File: src/rtl/gate_test_pkg.sv
// gate_test_pkg: shared types and truth tables for the 2-input gate sweeper
package gate_test_pkg;
  typedef enum logic [1:0] {IDLE, APPLY, CHECK, FINISH} sweep_state_t;
  typedef logic [1:0] vec_idx_t;
  localparam logic [3:0] TT_AND  = 4'b1000;
  localparam logic [3:0] TT_NAND = 4'b0111;
  localparam logic [3:0] TT_OR   = 4'b1110;
  localparam logic [3:0] TT_NOR  = 4'b0001;
  localparam logic [3:0] TT_XOR  = 4'b0110;
endpackage

File: src/rtl/sweep_timer.sv
// sweep_timer: loadable 4-bit down-counter with zero flag
module sweep_timer (
  input  logic       clk,
  input  logic       rst_n,
  input  logic       load,
  input  logic       dec,
  input  logic [3:0] loadVal,
  output logic [3:0] value,
  output logic       zero
);
  always_ff @(posedge clk or negedge rst_n)
    if (!rst_n) value <= 4'd0;
    else if (load) value <= loadVal;
    else if (dec) value <= value - 4'd1;
  assign zero = value == 4'd0;
endmodule

File: src/rtl/gate_sweep_ctrl.sv
// gate_sweep_ctrl: drives a 2-input gate through all vectors and checks outY
module gate_sweep_ctrl
  import gate_test_pkg::*;
#(
  parameter logic [3:0] EXPECT = TT_AND,
  parameter int SETTLE_CYCLES = 1
) (
  input  logic       clk,
  input  logic       rst_n,
  input  logic       start,
  input  logic       abort,
  output logic       drvA,
  output logic       drvB,
  input  logic       gateY,
  output logic       busy,
  output logic       done,
  output logic       pass,
  output logic [3:0] fail_mask,
  output logic [2:0] err_count
);
  localparam logic [3:0] RELOAD = 4'(SETTLE_CYCLES - 1);
  sweep_state_t state;
  vec_idx_t idx;
  logic [3:0] timerVal, newMask;
  logic timerZero, timerLoad, timerDec, miss;
  assign miss = gateY != EXPECT[idx];
  assign newMask = fail_mask | (miss ? 4'b0001 << idx : 4'b0000);
  assign timerLoad = (state == IDLE && start) || (state == CHECK && idx != 2'd3);
  assign timerDec = state == APPLY && timerVal != 4'd0;
  sweep_timer u_timer (
    .clk(clk), .rst_n(rst_n), .load(timerLoad), .dec(timerDec),
    .loadVal(RELOAD), .value(timerVal), .zero(timerZero)
  );
  always_ff @(posedge clk or negedge rst_n) begin
    if (!rst_n) begin
      state <= IDLE;
      idx <= 2'd0;
      {drvA, drvB} <= 2'b00;
      busy <= 1'b0;
      done <= 1'b0;
      pass <= 1'b0;
      fail_mask <= 4'd0;
      err_count <= 3'd0;
    end else begin
      done <= 1'b0;
      case (state)
        IDLE: if (start) begin
          state <= APPLY;
          idx <= 2'd0;
          {drvA, drvB} <= 2'b00;
          busy <= 1'b1;
          pass <= 1'b0;
          fail_mask <= 4'd0;
          err_count <= 3'd0;
        end
        APPLY: if (abort) begin
          state <= IDLE;
          busy <= 1'b0;
          {drvA, drvB} <= 2'b00;
          pass <= 1'b0;
        end else if (timerZero) state <= CHECK;
        CHECK: begin
          // the sample taken in this cycle is kept even when aborting
          fail_mask <= newMask;
          if (miss) err_count <= err_count + 3'd1;
          if (abort || idx == 2'd3) begin
            state <= abort ? IDLE : FINISH;
            busy <= 1'b0;
            done <= !abort;
            pass <= !abort && newMask == 4'd0;
            {drvA, drvB} <= 2'b00;
          end else begin
            state <= APPLY;
            idx <= idx + 2'd1;
            {drvA, drvB} <= idx + 2'd1;
          end
        end
        FINISH: state <= IDLE;
        default: state <= IDLE;
      endcase
    end
  end
endmodule

File: config.mk
export PLATFORM = ihp-sg13g2
export DESIGN_NAME = gate_sweep_ctrl
export DESIGN_NICKNAME = d
export VERILOG_FILES = /design/src/rtl/gate_test_pkg.sv /design/src/rtl/sweep_timer.sv /design/src/rtl/gate_sweep_ctrl.sv
export SDC_FILE = /design/constraint.sdc
export NUM_CORES = 1
export LEC_CHECK = 0
export BUFFER_PORTS_ARGS = -buffer_cell sg13g2_buf_2
export CAP_MARGIN = 20
export CORE_AREA = 18 18 81 84
export DETAILED_ROUTE_END_ITERATION = 10
export DIE_AREA = 0 0 99 102
export PLACE_DENSITY = 0.72
export SLEW_MARGIN = 5
export SYNTH_ARGS = -nofsm -noshare
export SYNTH_HDL_FRONTEND = slang
export SYNTH_SLANG_ARGS = --single-unit
File: constraint.sdc
create_clock -name clk -period 2.02 [get_ports clk]
set_input_delay 0.404 -clock clk [delete_from_list [all_inputs] [get_ports clk]]
set_output_delay 0.404 -clock clk [all_outputs]
set_load 0.005 [all_outputs]
==> metrics.md, run 1 <==
| Metric | Value |
|---|---|
| Outcome | finished, final reports clean |
| Filler-free cell count of the finished design | 139 |
| Worst-Margin Slew | 0.228 ns |
| Post-CTS sizing | 0 |
| Endpoints failing setup | 0 |
| Initial Util | 47.6% |
| Post-layout util | 51.9% |
| Placer's final routability congestion estimate | 0.455 |
| Die Height | 102 um |
| # port buffers | 16 |
| Peak fanout along the critical path | 5 |
| Initial DRC Count | 72 |
| CP arrival | 1.24 ns |
| Synth Warn # | 1 |
| DR vias | 812 |
| RSZ-0062 raised after global routing | no |
| Multi-input logic area | 767 um2 |
| Num Clock Sinks | 20 |
| Worst EP required | 2.10 ns |
| Placed Cells | 134 |
| Synth Instances | 114 |
| Worst Reg-to-Reg Cells | 6 |
| Achievable Freq | 862 MHz |
| Post-CTS Setup Bufs | 0 |
| Mean Syn Cell Area | 16.7 um2 |
| Setup ws final | 0.860 ns |
| Yosys reg bits | 20 |
| Critical path's slowest cell | dfrbpq_1 |
| Syn_nets | 119 |
| Commonest non-fill, non-tap cell in the layout | buf_2 |
| CP most frequent cell | buf_1 |
| Metal2 wire length | 1.70 mm |
| First-pass GRT wire length | 4.86 mm |
| FF-to-FF End | u_timer.value[1] |
| Root Driver | buf_2 |
| Cell Area, Synth | 0.00191 mm2 |
| H-Tree Depth | 2 |
| Max cap viols | 0 |
| Share of cells above drive strength 1 | 19.4% |
| Post-Route WL | 2.94 mm |
| Synth unique cells | 33 |
| CP Launch Type | register |
| Die W | 99 um |
| Setup WS pre-CTS | 0.886 ns |
| Initial antenna violation count | 0 |
| Hold depth | 2 |
| Largest net degree at the start of global routing | 9 |
| Slew Viols, Final | 0 |
| CTS tree | done |
| Final Hold Viols | 0 |
| Critical Path, Cell by Cell | buf_1 -> buf_1 -> nand2b_1 -> nor3_1 -> xnor2_1 -> nor2_1 |
| Longest Clk Path Bufs | 2 |
| Metal4 WL | 45 um |
| N_diodes | 0 |
| Die area | 0.0101 mm2 |
| Period Utilization, post-route | 57.4% |
| Placed cell area | 0.00203 mm2 |
| Nature of the critical path endpoint | register |
| Via density | 5.84 |
| Clk slew on worst S/H paths | 0.06 ns |
| Synth Flop Type | dfrbpq_1 |
| Sum of negative setup slack | 0 ns |
| Headroom to the max-slew limit | 90.9% |
| Min Hold Slack | 0.313 ns |
| Fin crit period | 1.16 ns |
| Final instance area | 0.00208 mm2 |
| WHS Endpoint | u_timer.value[3] |
| Most frequent cells in the layout | 21 x buf_2, 20 x dfrbpq_1, 12 x a21oi_1, 12 x nor2_1, 12 x inv_1 |
| Clock latency at the later pin of the worst-skew pair | 0.19 ns |
| Delay of the slowest critical-path stage | 0.23 ns |
| Post-detail-place hpwl | 2.34 mm |
| Tap cells | 0 |
| Hold_sp | u_timer.value[3] |
| 1st-pass router iterations | 4 |
| # hold bufs at CTS | 0 |
| Flop-to-flop setup slack | 0.86 ns |
| Storage element area | 980 um2 |
| Fillers | 239 |
| Leak | 129 nW |
| Post-route ant nets | 0 |
| # IOs | 17 |
| FF-to-FF Start | state[0] |
| Final Total Pwr | 1.12 mW |
| Number of global-route vias before repair | 805 |
| Drt wl/cell | 21.1 um |
| HP Class | register to register |
| Layout Area Growth over Synthesis | 8.94% |
| Net count, final | 146 |
| TritonCTS buffer count | 5 |
| Num rows | 17 |
| Core Footprint | 0.00401 mm2 |
| Drt drc | 0 |
| Global route overflow | 0 |
| Max-fanout violation count | 0 |
| VDD IR max | 0.00530 V |
| WS Path Type | register to register |
| Clock Skew | 0.00589 ns |
| Pwr dens | 537 mW/mm2 |
| Post-synthesis sequential area ratio | 51.3% |
| Routed wl Metal3 | 1.20 mm |
| Global Route Usage Sum | 4.48% |
==> how the worst max path moves through the flow <==
stage,start,endpoint,slack [ns],cells after the start
after floorplan,abort,pass,1.07,4
after global placement,abort,pass,0.93,5
after detailed placement,state[0],u_timer.value[1],0.89,6
after CTS,state[0],u_timer.value[1],0.87,6
after global routing,state[0],u_timer.value[1],0.74,6
final,state[0],u_timer.value[1],0.86,6
==> critical path: cells and delay by family (launching register included) <==
kind	cells	cell delay (ns)
AND/OR/NAND/NOR	3	0.40
XOR/XNOR	1	0.13
flip-flops	1	0.23
buffers and inverters	2	0.29
==> routing by layer <==
| metal | global-route usage (%) | up-vias | share of wire (%) |
|---|---|---|---|
| Metal5 | 0 | - | 0.034 |
| Metal4 | 0 | 2 | 1.5 |
| Metal3 | 6.50 | 8 | 41 |
| Metal2 | 12.0 | 348 | 58 |
| Metal1 | - | 454 | - |
==> area by class of cell <==
type                    instances  share of cell area (%)
clock buffers                   5                    2.18
inverters                      14                    4.01
multi-input cells              76                    36.9
flip-flops and latches         20                    47.1
repair buffers                 24                    9.77
==> power by group <==
| part | total [mW] | internal (mW) | switching [mW] |
|---|---|---|---|
| clock network | 0.126 | 0.0491 | 0.0767 |
| registers | 0.683 | 0.638 | 0.0453 |
| logic | 0.306 | 0.135 | 0.172 |
==> Yosys cell counts, drive strengths merged, types with 2 or more instances <==
master,instances,share of area [%]
dfrbpq,20,51
inv,14,4.4
nor2,13,5.1
a21oi,12,5.7
o21ai,11,5.2
buf,4,4.1
nand2,4,1.7
nand2b,4,1.9
nor2b,4,1.9
nor3,4,2.3
a22oi,3,1.7
nand3,3,1.4
a21o,2,1.3
mux2,2,1.9
nor4,2,1.7
or3,2,1.3
xnor2,2,1.5
==> sequential cells by signal, summed over array words and instances (netlist names) <==
register       flops
fail_mask          4
busy               1
done               1
pass               1
state              2
idx                2
u_timer.value      4
drvB               1
drvA               1
err_count          3
==> kinds of logic after synthesis <==
logic type | share of synthesized area [%]
xor+xnor | 2.28
compound gates | 14.7
simple gates | 21.3
flops | 51.3
buf+inv | 8.46
mux | 1.90
(Power assumes the default switching activity.)
==> run 2, diff against run 1 <==
- PLACE_DENSITY: 0.72 -> 0.75
- clock period: 2.02 -> 1 ns (I/O delays scaled with it)
==> metrics.md, run 2 (same netlist as run 1, synthesis figures left out) <==
| Metric | Value |
|---|---|
| CP bufs+invs | 2 (unchanged) |
| VDD IR max | 0.0153 V (+190%) |
| Post-CTS Setup Bufs | 0 (unchanged) |
| Number of global-route vias before repair | 835 (+3.7%) |
| DR vias | 844 (+3.9%) |
| Period Utilization, post-route | 91.6% (+34 points) |
| Biggest regs | fail_mask (4), u_timer.value (4), err_count (3) |
| Num Clock Sinks | 20 (unchanged) |
| Die Height | 102 um (unchanged) |
| Share of cells above drive strength 1 | 23.1% (+3.7 points) |
| Max cap viols | 0 (unchanged) |
| Initial antenna violation count | 0 (unchanged) |
| Achievable Freq | 1090 MHz (+27%) |
| 1st-pass router iterations | 4 (unchanged) |
| Drt drc | 0 (unchanged) |
| Post-layout util | 53.1% (+1.2 points) |
| Headroom to the max-slew limit | 92.1% (+1.2 points) |
| Final Total Pwr | 2.31 mW (+110%) |
| Worst-Margin Slew | 0.199 ns (-0.0289 ns) |
| Leak | 125 nW (-3.0%) |
| Pwr dens | 1080 mW/mm2 (+100%) |
| Clk slew on worst S/H paths | 0.06 ns (about the same) |
| Clock latency at the later pin of the worst-skew pair | 0.19 ns (about the same) |
| Min Hold Slack | 0.180 ns (-0.133 ns) |
| Tap cells | 0 (unchanged) |
| RSZ-0062 raised after global routing | yes |
| Post-route ant nets | 0 (unchanged) |
| Initial Util | 47.6% (unchanged) |
| Via density | 5.90 (+1.0%) |
| Slew Viols, Final | 0 (unchanged) |
| Root Driver | buf_2 |
| Post-detail-place hpwl | 2.44 mm (+4.0%) |
| Clock Skew | 0.00728 ns (+0.00139 ns) |
| Global Route Usage Sum | 4.66% (+0.18 points) |
| Drt wl/cell | 21.7 um (+2.5%) |
| Hold depth | 2 (unchanged) |
| Layout Area Growth over Synthesis | 11.5% |
| Endpoints failing setup | 0 (unchanged) |
| Commonest non-fill, non-tap cell in the layout | buf_2 |
| Critical Path, Cell by Cell | buf_2 -> nor2_2 -> buf_1 -> a22oi_1 -> nand2b_1 -> o21ai_1 |
| CP Launch Type | register |
| Peak fanout along the critical path | 8 (+3) |
| Cell depth of the worst setup path | 6 (unchanged) |
| Die W | 99 um (unchanged) |
| Placer's final routability congestion estimate | 0.455 (about the same) |
| Initial DRC Count | 93 (+29%) |
| # IOs | 17 (unchanged) |
| # port buffers | 16 (unchanged) |
| Final Hold Viols | 0 (unchanged) |
| Worst EP required | 1.06 ns (-1.04 ns) |
| Family with the most delay on the worst path | flip-flops |
| TritonCTS buffer count | 5 (unchanged) |
| Outcome | finished, final reports clean |
| N_diodes | 0 (unchanged) |
| Net count, final | 150 (+2.7%) |
| Max-fanout violation count | 0 (unchanged) |
| Delay of the slowest critical-path stage | 0.26 ns (+0.03 ns) |
| Longest Clk Path Bufs | 2 (unchanged) |
| WS Path Type | register to register |
| Fin crit period | 0.916 ns (-0.243 ns) |
| Nature of the critical path endpoint | register |
| Die area | 0.0101 mm2 (unchanged) |
| Critical path's slowest cell | dfrbpq_1 |
| H-Tree Depth | 2 (unchanged) |
| Largest net degree at the start of global routing | 9 (unchanged) |
| Global route overflow | 0 (unchanged) |
| CP arrival | 0.97 ns (-0.27 ns) |
| Most frequent cells in the layout | 24 x buf_2, 19 x dfrbpq_1, 12 x a21oi_1, 12 x nor2_1, 12 x inv_1 |
| Sum of negative setup slack | 0 ns (unchanged) |
| CTS tree | done |
| Num rows | 17 (unchanged) |
| Core Footprint | 0.00401 mm2 (unchanged) |
| Post-Route WL | 3.10 mm (+5.4%) |
| First-pass GRT wire length | 5.08 mm (+4.4%) |
| HP Class | primary input to register |
| Worst Reg-to-Reg Cells | 6 (unchanged) |
[run 2: changes by cell type in the layout (fill, tap and decap cells not counted)]
cell | previous run | this run
nand2b_2 | 0 | 1
nor3_2 | 1 | 2
buf_1 | 8 | 9
nor3_1 | 3 | 2
dfrbpq_2 | 0 | 1
dfrbpq_1 | 20 | 19
buf_2 | 21 | 24
nand2b_1 | 4 | 3
[run 2: timing repair]
action,CTS,global route
setup endpoints to repair,0,2
hold buffers,0,0
gates resized for setup,0,3
endpoints found under the hold margin,0,0
[run 2: metal layers]
metal   wire (um)  track usage [%]  up-vias  share of wire [%]
Metal1          -                -      461                  -
Metal2       1850             13.4      357                 60
Metal3       1140             6.06       26                 37
Metal4        107                0        0                3.5
Metal5          0                0        -                  0
[run 2: per-stage QoR]
step / worst slack (ns) / cells / instance area (um2)
6_report: 0.0838 / 143 / 2130
5_1_grt: -0.00656 / 143 / 2130
4_1_cts: 0.0881 / 143 / 2110
3_5_place_dp: 0.112 / 138 / 2070
3_3_place_gp: 0.131 / 138 / 2070
2_1_floorplan: 0.138 / 114 / 1910
[run 2: area by class of cell]
| type | count | area [um2] |
|---|---|---|
| repair buffers | 28 | 238 |
| inverters | 14 | 83.5 |
| flip-flops and latches | 20 | 982 |
| fillers | 240 | 1880 |
| multi-input cells | 76 | 780 |
| clock buffers | 5 | 45.4 |
[run 2: final timing paths]
check	from	end	slack, ns
max in group asynchronous	rst_n	state[1]	0.57
setup / recovery	state[0]	drvA	0.08
min in group asynchronous	rst_n	fail_mask[0]	0.23
hold / removal	abort	state[1]	0.18
hold reg to reg	drvA	drvA	0.31
setup reg to reg	state[0]	drvA	0.08
[run 2: worst register-to-register path, stage by stage (launching register included)]
cell and delay, ns:
dfrbpq_1 0.26, buf_2 0.13, nor2_2 0.07, buf_1 0.13, a22oi_1 0.08, nand2b_1 0.10
o21ai_1 0.04
[run 2: power by group]
part           switching [mW]  total [mW]  internal, mW
clock network           0.158       0.258        0.0995
registers               0.109        1.40          1.29
logic                   0.354       0.648         0.294
==> run 3, diff against run 2 <==
- SYNTH_HIERARCHICAL: unset -> 1
==> metrics.md, run 3 <==
| Metric | Value |
|---|---|
| First-pass GRT wire length | 5.44 mm (+7.1%) |
| Post-layout util | 55.1% (+2.0 points) |
| Peak fanout along the critical path | 8 (unchanged) |
| Root Driver | buf_2 |
| Headroom to the max-slew limit | 90.5% (-1.6 points) |
| Post-synth top area share | 51.3% (about the same) |
| Synth Warn # | 4 (+3) |
| Drt wl/cell | 21.5 um (-0.81%) |
| Period Utilization, post-route | 93.0% (+1.4 points) |
| Worst-Margin Slew | 0.239 ns (+0.0400 ns) |
| TritonCTS buffer count | 5 (unchanged) |
| Post-Route WL | 3.25 mm (+4.7%) |
| Final Total Pwr | 2.21 mW (-4.4%) |
| # port buffers | 16 (unchanged) |
| Storage element area | 985 um2 (+0.37%) |
| Pwr dens | 999 mW/mm2 (-7.8%) |
| HP Class | primary input to register |
| Core Footprint | 0.00401 mm2 (unchanged) |
| Tap cells | 0 (unchanged) |
| Global route overflow | 0 (unchanged) |
| H-Tree Depth | 2 (unchanged) |
| Most frequent cell after synthesis | dfrbpq_1 |
| Multi-input logic area | 867 um2 (+11%) |
| Flop-to-flop setup slack | 0.07 ns (about the same) |
| Via density | 6.13 (+3.9%) |
| Synth area leader | dfrbpq_1 |
| # hold bufs at CTS | 0 (unchanged) |
| Net count, final | 158 (+5.3%) |
| Nature of the critical path endpoint | register |
| CP arrival | 0.99 ns (+0.02 ns) |
| VDD IR max | 0.00665 V (-56%) |
| Achievable Freq | 1080 MHz (-1.5%) |
| Endpoints failing setup | 0 (unchanged) |
| Synth unique cells | 28 (-15%) |
| Leak | 122 nW (-2.6%) |
| Placer's final routability congestion estimate | 0.436 (-4.2%) |
| Largest net degree at the start of global routing | 9 (unchanged) |
| Worst EP required | 1.06 ns (about the same) |
| Biggest regs | fail_mask (4), u_timer/value (4), err_count (3) |
| Post-detail-place hpwl | 2.63 mm (+7.9%) |
| Clk slew on worst S/H paths | 0.06 ns (about the same) |
| Initial DRC Count | 45 (-52%) |
| # IOs | 17 (unchanged) |
| CTS tree | done |
| Max-fanout violation count | 0 (unchanged) |
| Setup WS pre-CTS | 0.0287 ns (-0.0829 ns) |
| Num rows | 17 (unchanged) |
| Final Hold Viols | 0 (unchanged) |
| WS Path Type | register to register |
| Clock Skew | 0.00808 ns (+0.000803 ns) |
| Outcome | finished, final reports clean |
| Fin crit period | 0.930 ns (+0.0139 ns) |
| Die Height | 102 um (unchanged) |
| Global Route Usage Sum | 4.87% (+0.21 points) |
| Commonest non-fill, non-tap cell in the layout | buf_2 |
| Longest Clk Path Bufs | 2 (unchanged) |
| Post-CTS Setup Bufs | 0 (unchanged) |
| Most frequent cells in the layout | 23 x buf_2, 17 x dfrbpq_1, 12 x o21ai_1 |
| Die W | 99 um (unchanged) |
| Yosys reg bits | 20 (unchanged) |
| Initial antenna violation count | 0 (unchanged) |
| Share of cells above drive strength 1 | 23.2% (+0.10 points) |
| Post-route ant nets | 0 (unchanged) |
| Cell Area, Synth | 0.00191 mm2 (about the same) |
| Setup ws final | 0.0699 ns (-0.0139 ns) |
| Layout Area Growth over Synthesis | 15.6% |
| N_diodes | 0 (unchanged) |
| Top post-synthesis cells by area | dfrbpq_1 51%, o21ai_1 5.7%, a21oi_1 5.2% |
| Die area | 0.0101 mm2 (unchanged) |
| Num Clock Sinks | 20 (unchanged) |
| Fillers | 228 (-5.0%) |
| Commonest cells in the netlist | 20 x dfrbpq_1, 12 x o21ai_1, 11 x a21oi_1 |
| Drt drc | 0 (unchanged) |
| Clock latency at the later pin of the worst-skew pair | 0.19 ns (about the same) |
| Number of global-route vias before repair | 934 (+12%) |
| Initial Util | 47.6% (about the same) |
| 1st-pass router iterations | 4 (unchanged) |
| DR vias | 926 (+9.7%) |
| CP Launch Type | register |
| Synth Instances | 117 (+2.6%) |
| Mean Syn Cell Area | 16.3 um2 (-2.5%) |
| Slew Viols, Final | 0 (unchanged) |
| Max cap viols | 0 (unchanged) |
| Post-synthesis sequential area ratio | 51.3% (about the same) |
| Synth Flop Type | dfrbpq_1 |
==> run 3: cell type report <==
cell class	instances	area share (%)
tie	4	1.31
multi-input combinational	87	39.3
inverter	7	1.73
clock buffer	5	2.05
timing repair buffer	28	11.0
sequential	20	44.6
==> run 3: power by group <==
part | internal (mW) | switching (mW)
clock network | 0.0991 | 0.153
registers | 1.29 | 0.114
logic | 0.259 | 0.293
==> run 3: path summary, 6_finish.rpt <==
check | start | endpoint | cells after the start
worst max register to register | state[1] | pass | 5
worst min register to register | pass | pass | 2
worst min-delay path | abort | state[1] | 2
min in group asynchronous | rst_n | fail_mask[1] | 1
worst max-delay path | state[1] | pass | 5
max in group asynchronous | rst_n | busy | 2
==> run 3: repair_timing <==
action	CTS	global route
endpoints found under the setup margin	0	11
endpoints found under the hold margin	0	0
resized for setup	0	6
==> run 3: critical path: stages (launching register included) <==
cell      delay (ns)
dfrbpq_1        0.20
buf_2           0.11
nor2b_1         0.09
a22oi_1         0.17
or2_1           0.15
o21ai_1         0.08
==> run 3: cell families after synthesis <==
logic type	count (synthesis)	synth area share, %
flops	20	51.3
simple gates	53	25.8
buf+inv	9	3.99
xor+xnor	4	3.04
other cells	1	0.380
compound gates	30	15.5
==> run 3: metrics by stage <==
stage               setup TNS (ns)  hold WS [ns]  cell area, um2  instances
global route              -0.00611         0.171            2210        151
global placement                 0         0.281            2140        146
floorplan                        0         0.256            1930        120
detailed placement               0         0.289            2140        146
CTS                              0         0.170            2180        151
finish                           0         0.173            2210        151
==> run 3: per-layer routing <==
metal / routed length [um] / up-vias / global-route usage [%]
Metal2: 1850 / 415 / 13.0
Metal5: 0 / - / 0
Metal4: 93 / 0 / 0
Metal3: 1300 / 25 / 7.10
Metal1: - / 486 / -
